`src/rtl/pid_multichannel.sv`:
```
// pid_multichannel: time-multiplexed PID controller. One signed sample per
// accepted beat runs IDLE -> MUL -> SUM -> OUT on a shared datapath. Each
// channel keeps its own integrator and, optionally, its previous error.
//
// Optional feature macro: PID_MULTICHANNEL_DERIV_EN adds the derivative term
// and the per-channel previous-error storage. When it is not defined, Kd is
// ignored and latency and ports stay the same.
//
// Handshake: a beat transfers on a rising clk edge where valid && ready are
// both 1. A source holds data/user stable while valid=1 && ready=0, and valid
// never waits on ready.
module pid_multichannel #(
  parameter int W       = 16,
  parameter int N_CH    = 4,
  parameter int FRAC    = 8,
  parameter int MAX_VAL = 32767,
  parameter int MIN_VAL = -32768,
  localparam int CW     = (N_CH > 1) ? $clog2(N_CH) : 1
) (
  input  logic            clk,
  input  logic            reset_n,
  input  logic [W-1:0]    s_axi_tdata,
  input  logic [CW-1:0]   s_axi_tuser,
  input  logic            s_axi_tvalid,
  output logic            s_axi_tready,
  input  logic [N_CH*W-1:0] Kp,
  input  logic [N_CH*W-1:0] Ki,
  input  logic [N_CH*W-1:0] Kd,
  input  logic [N_CH*W-1:0] setpoint,
  input  logic            clr,
  output logic [W-1:0]    m_axi_tdata,
  output logic [CW-1:0]   m_axi_tuser,
  output logic            m_axi_tvalid,
  input  logic            m_axi_tready,
  output logic [1:0]      dbg_state
);

  localparam int ACC_W = 3*W + 2;
  localparam logic [CW:0] N_CH_L = (CW+1)'(N_CH);
  localparam logic signed [ACC_W-1:0] MAX_A = ACC_W'(MAX_VAL);
  localparam logic signed [ACC_W-1:0] MIN_A = ACC_W'(MIN_VAL);
  localparam logic signed [2*W-1:0] I_MAX = {1'b0, {(2*W-1){1'b1}}};
  localparam logic signed [2*W-1:0] I_MIN = {1'b1, {(2*W-1){1'b0}}};

  typedef enum logic [1:0] {IDLE = 2'd0, MUL = 2'd1, SUM = 2'd2, OUT = 2'd3} state_t;

  state_t                 state;
  logic signed [W-1:0]    sample_r;
  logic [CW-1:0]          ch_r;
  logic signed [W:0]      e_r;
  logic signed [2*W-1:0]  i_new_r;
  logic signed [W-1:0]    kp_r;
  logic signed [W-1:0]    ki_r;
  logic signed [2*W-1:0]  integ [N_CH];

  logic signed [W-1:0]    sp_sel;
  logic signed [2*W-1:0]  integ_sel;
  logic signed [W:0]      e_c;
  logic [2*W:0]           i_sum;
  logic signed [2*W-1:0]  i_sat;
  logic signed [ACC_W-1:0] acc_c;
  logic signed [ACC_W-1:0] shifted;
  logic [W-1:0]           u_c;

`ifdef PID_MULTICHANNEL_DERIV_EN
  logic signed [W+1:0]    d_r;
  logic signed [W-1:0]    kd_r;
  logic signed [W:0]      e_prev [N_CH];
  logic signed [W:0]      ep_sel;
  logic signed [W+1:0]    d_c;
`else
  logic unused_kd;
  assign unused_kd = ^Kd;
`endif

  // Input is only accepted in IDLE and never while reset is asserted.
  assign s_axi_tready = reset_n && (state == IDLE);
  assign dbg_state    = state;

  // MUL-stage arithmetic: error, saturated integrator update, derivative.
  always_comb begin
    sp_sel    = setpoint[int'(ch_r)*W +: W];
    integ_sel = integ[ch_r];
    e_c       = {sp_sel[W-1], sp_sel} - {sample_r[W-1], sample_r};
    i_sum     = {integ_sel[2*W-1], integ_sel} + {{W{e_c[W]}}, e_c};
    i_sat     = i_sum[2*W-1:0];
    if (i_sum[2*W] != i_sum[2*W-1]) begin
      i_sat = i_sum[2*W] ? I_MIN : I_MAX;
    end
`ifdef PID_MULTICHANNEL_DERIV_EN
    ep_sel = e_prev[ch_r];
    d_c    = {e_c[W], e_c} - {ep_sel[W], ep_sel};
`endif
  end

  // SUM-stage arithmetic: full-width accumulate, arithmetic shift, clamp.
  always_comb begin
    acc_c = ACC_W'(kp_r) * ACC_W'(e_r) + ACC_W'(ki_r) * ACC_W'(i_new_r);
`ifdef PID_MULTICHANNEL_DERIV_EN
    acc_c = acc_c + ACC_W'(kd_r) * ACC_W'(d_r);
`endif
    shifted = acc_c >>> FRAC;
    u_c     = shifted[W-1:0];
    if (shifted > MAX_A) begin
      u_c = MAX_A[W-1:0];
    end else if (shifted < MIN_A) begin
      u_c = MIN_A[W-1:0];
    end
  end

  // Control FSM, pipeline registers and per-channel state; clr wins over SUM.
  always_ff @(posedge clk) begin
    if (!reset_n) begin
      state        <= IDLE;
      m_axi_tdata  <= '0;
      m_axi_tuser  <= '0;
      m_axi_tvalid <= 1'b0;
      sample_r     <= '0;
      ch_r         <= '0;
      e_r          <= '0;
      i_new_r      <= '0;
      kp_r         <= '0;
      ki_r         <= '0;
      for (int c = 0; c < N_CH; c++) begin
        integ[c] <= '0;
      end
`ifdef PID_MULTICHANNEL_DERIV_EN
      d_r  <= '0;
      kd_r <= '0;
      for (int c = 0; c < N_CH; c++) begin
        e_prev[c] <= '0;
      end
`endif
    end else begin
      case (state)
        IDLE: begin
          // Out-of-range channel ids complete the handshake but are discarded.
          if (s_axi_tvalid && ({1'b0, s_axi_tuser} < N_CH_L)) begin
            sample_r <= s_axi_tdata;
            ch_r     <= s_axi_tuser;
            state    <= MUL;
          end
        end
        MUL: begin
          e_r     <= e_c;
          i_new_r <= i_sat;
          kp_r    <= Kp[int'(ch_r)*W +: W];
          ki_r    <= Ki[int'(ch_r)*W +: W];
`ifdef PID_MULTICHANNEL_DERIV_EN
          d_r  <= d_c;
          kd_r <= Kd[int'(ch_r)*W +: W];
`endif
          state <= SUM;
        end
        SUM: begin
          m_axi_tdata     <= u_c;
          m_axi_tuser     <= ch_r;
          m_axi_tvalid    <= 1'b1;
          integ[ch_r]     <= i_new_r;
`ifdef PID_MULTICHANNEL_DERIV_EN
          e_prev[ch_r]    <= e_r;
`endif
          state <= OUT;
        end
        OUT: begin
          if (m_axi_tready) begin
            m_axi_tvalid <= 1'b0;
            state        <= IDLE;
          end
        end
        default: state <= IDLE;
      endcase
      if (clr) begin
        for (int c = 0; c < N_CH; c++) begin
          integ[c] <= '0;
        end
`ifdef PID_MULTICHANNEL_DERIV_EN
        for (int c = 0; c < N_CH; c++) begin
          e_prev[c] <= '0;
        end
`endif
      end
    end
  end

endmodule

```
`config.mk`:
```
export PLATFORM = asap7
export DESIGN_NAME = pid_multichannel
export DESIGN_NICKNAME = d
export VERILOG_FILES = /design/src/rtl/pid_multichannel.sv
export SDC_FILE = /design/constraint.sdc
export NUM_CORES = 2
export LEC_CHECK = 0
export ABC_AREA = 0
export BUFFER_PORTS_ARGS = -buffer_cell BUFx2_ASAP7_75t_R
export CORE_UTILIZATION = 63
export CORNER = TC
export CTS_CLUSTER_SIZE = 12
export DETAILED_ROUTE_END_ITERATION = 10
export MAX_ROUTING_LAYER = M5
export PLACE_DENSITY_LB_ADDON = 0.2
export SYNTH_ARGS = -nofsm -noshare
export SYNTH_HDL_FRONTEND = slang
export SYNTH_SLANG_ARGS = --single-unit
```
`constraint.sdc`:
```
# times in ps, capacitances in fF
create_clock -name clk -period 1630 [get_ports clk]
set_input_delay 81.5 -clock clk [delete_from_list [all_inputs] [get_ports clk]]
set_output_delay 81.5 -clock clk [all_outputs]
set_load 1 [all_outputs]
```
==> results by group <==
Placement
  – RD Place Congestion: 0.695
  – Post-Place Worst Slack: 211 ps
  – DPL Wire Length: ~11,000 um
  – Port Buf Inserts: between 200 and 250
  – Placed Cells: 6,131

Synthesis
  – Post-synthesis compound-gate area fraction: 13.4%
  – Mapped Nets: 6,962
  – YS warnings: 1
  – Post-Synthesis Cells: around 5,900
  – Netlist cell types: 43
  – Avg Cell Area, Syn: 0.109 um^2
  – XOR/XNOR share of the synthesized area: a little under 9%
  – Synth Flop Type: DFFHQNx1
  – Adder-cell share of the synthesized area: 28.3%
  – Largest family of logic cells by synthesized area: adder cells
  – Sequential share of the synthesized area: 11.4%
  – Mapped Area: 639 um^2
  – Async SR Flop Fraction: 0%
  – Yosys reg bits: 250
  – Simple-gate share of the synthesized area: ~23%

Layout
  – Final #Nets: 6,962
  – Final std cells w/o fill: 6,175
  – Area growth syn-to-layout: 2.61%
  – Final Util: 65.2%
  – Commonest non-fill, non-tap cell in the layout: INVx1
  – Fillcell total: around 5,600
  – Most frequent cells in the layout: INVx1, FAx1, NOR2x1
  – Share of layout cells above drive strength 1: 25.4%
  – Register area: 73.1 um^2
  – Footprint of the multi-input gates: 469 um^2
  – Number of diodes: 0

Detailed routing
  – Wirelength per Cell: 2.21 um
  – Vias: 44,200
  – WL final: 13,700 um
  – Initial DRC Count: roughly 1,100
  – Remaining DRCs: 0
  – Via/cell ratio: 7.15
  – Final ANT Viol Nets: 0
  – TritonRoute pass-1 iters: 6

Critical path
  – Worst R2R End: m_axi_tdata[15]
  – Kind of end point of the critical path: register
  – CP peak stage delay: about 120 ps
  – Critical Path RT: ~1700 ps
  – FF-to-FF Start: ki_r[15]
  – CP Class: register to register
  – Worst Path Arrival: 1502 ps
  – Setup crit end: m_axi_tdata[15]
  – Critical Path Fanout Max: 32
  – Startpoint Class: register
  – Path depth of the worst reg2reg path: 29
  – Slowest CP cell: INVx1
  – Crit path from: ki_r[15]
  – R2R Setup Slk: 205 ps
  – Crit-path most repeated cell: FAx1

Clock network
  – H-tree levels: 1
  – CTS tree: done
  – CTS Buf Count: 24
  – Max clock buf depth: 3
  – Clock Latency Late Sink: 101 ps
  – CTS root buf: BUFx8
  – Clk sinks: 250
  – Hold buffers post-CTS: 0
  – Post-CTS Setup Repair Bufs: 0
  – Clk slew on worst S/H paths: 14 ps
  – Cts repair resizes: 0

GRT
  – Vias in the first global route: 42,200
  – Pin count of the biggest net entering global routing: 116
  – Global-route wire length before repair: 22,000 um
  – All-Layer GR Usage: between 10% and 20%
  – Gr ovfl total: 0

STA
  – Final WS setup: 205 ps
  – Slew margin rel.: 7.85%
  – Final setup violation count: 0
  – Pins Over Slew Limit: 0
  – Final worst path period need: between 1000 and 1500 ps
  – Final count of hold timing violations: 0
  – Final setup TNS: 0 ps
  – Worst-Margin Slew: about 300 ps
  – RSZ-0062 raised after global routing: false
  – Fmax: 702 MHz
  – Final period util: 87.4%
  – Clock skew: 14.6 ps

Floorplan
  – CORE AREA: approximately 1000 um^2
  – DIE WIDTH: approximately 34 um
  – Die Ht: 33.8 um
  – Die area: 1150 um^2
  – I/O pin count: between 300 and 400
  – Initial Utilization: 63.6%
  – Num rows: roughly 120

Pwr
  – Power, Total: 2.12 mW
  – Maximum VDD drop: ~3.4 mV
  – Sw Share: roughly half
  – Power Density: between 3000 and 4000 nW/um^2
  – Static Leak: 576 nW
  – Clock power share: under 10%
  – Combinational share of power: ~80%
  – Seq pwr share: 11.7%
  – Psw: around 1.1 mW
  – Internal: 1.04 mW

Run status
  – Status: completed

Flow run
  – Max-cap violations: 0

Hold path
  – Hold Path Class: input port to register
## how the worst min path moves through the flow
stage | cells past startpoint | to | startpoint | slack [ps]
2_1_floorplan | 1 | m_axi_tdata[10] | m_axi_tdata[10] | 59
3_3_place_gp | 1 | m_axi_tdata[4] | m_axi_tdata[4] | 61
3_5_place_dp | 1 | m_axi_tdata[2] | m_axi_tdata[2] | 61
4_1_cts | 2 | sample_r[4] | s_axi_tdata[4] | 9
5_1_grt | 2 | sample_r[4] | s_axi_tdata[4] | 8
6_report | 2 | sample_r[4] | s_axi_tdata[4] | 14
## synthesized netlist by cell type, types with 143 or more instances
| master | instances | share of area [%] |
|---|---|---|
| OA211x2 | 180 | 3.3 |
| OR2x2 | 166 | 2.3 |
| NAND2x1 | 212 | 2.9 |
| NOR2x1 | 789 | 11 |
| DFFHQNx1 | 250 | 11 |
| INVx1 | 1603 | 11 |
| FAx1 | 819 | 26 |
| AO21x1 | 171 | 2.3 |
| XNOR2x2 | 220 | 5.5 |
| BUFx2 | 341 | 3.9 |
| OR3x1 | 206 | 2.8 |
| OAI21x1 | 145 | 2.6 |
| AND2x2 | 143 | 2.0 |
## area by class of cell
type | count | share of cell area [%]
clock buffer | 44 | 1.37
sequential | 250 | 11.2
inverter | 1603 | 10.7
multi-input combinational | 3659 | 71.6
tap | 293 | 1.30
timing repair buffer | 326 | 3.87
## per-layer routing
| layer | GRT usage (%) | share of wire (%) | routed length (um) | up-vias |
|---|---|---|---|---|
| M7 | - | 0 | 0 | - |
| M6 | - | 0 | 0 | 0 |
| M5 | 2.02 | 2.4 | 334 | 0 |
| M4 | 4.07 | 15 | 2090 | 273 |
| M3 | 29.1 | 48 | 6610 | 3207 |
| M2 | 36.5 | 34 | 4620 | 25100 |
| M1 | - | - | - | 15600 |
## metrics by stage
stage	area, um^2	hold slack (ps)
2_1_floorplan	639	58.8
3_3_place_gp	647	61.1
3_5_place_dp	647	60.7
4_1_cts	655	8.57
5_1_grt	655	7.93
6_report	655	13.6
## state kept, by name, summed over array words and instances, names as in the netlist, named ones only
register / flops
m_axi_tdata: 16
integ: 128
m_axi_tvalid: 1
e_r: 17
sample_r: 16
dbg_state: 2
kp_r: 16
ki_r: 16
i_new_r: 32
ch_r: 2
m_axi_tuser: 2
## power groups by stage
stage / logic (mW) / clock network [mW] / registers [mW]
floorplan: 1.57 / 0 / 0.215
global placement: 1.68 / 0 / 0.252
detailed placement: 1.70 / 0 / 0.253
CTS: 1.70 / 0.185 / 0.248
global route: 1.78 / 0.191 / 0.250
finish: 1.69 / 0.184 / 0.248
## worst max-delay path: cells and delay by family (launching register included)
family	cells	cell delay (ps)
AOI/OAI and AO/OA	7	283
xor gates and xnor gates	1	37
adders and majority gates	11	574
buffers and inverters	6	221
DFF	1	88
and+or+nand+nor	4	173
## kinds of logic after synthesis
kind of cell,count (synthesis)
xor gates and xnor gates,353
DFF,250
buffers and inverters,1955
adders and majority gates,925
AOI/OAI and AO/OA,738
and+or+nand+nor,1643
(Power assumes the default switching activity.)
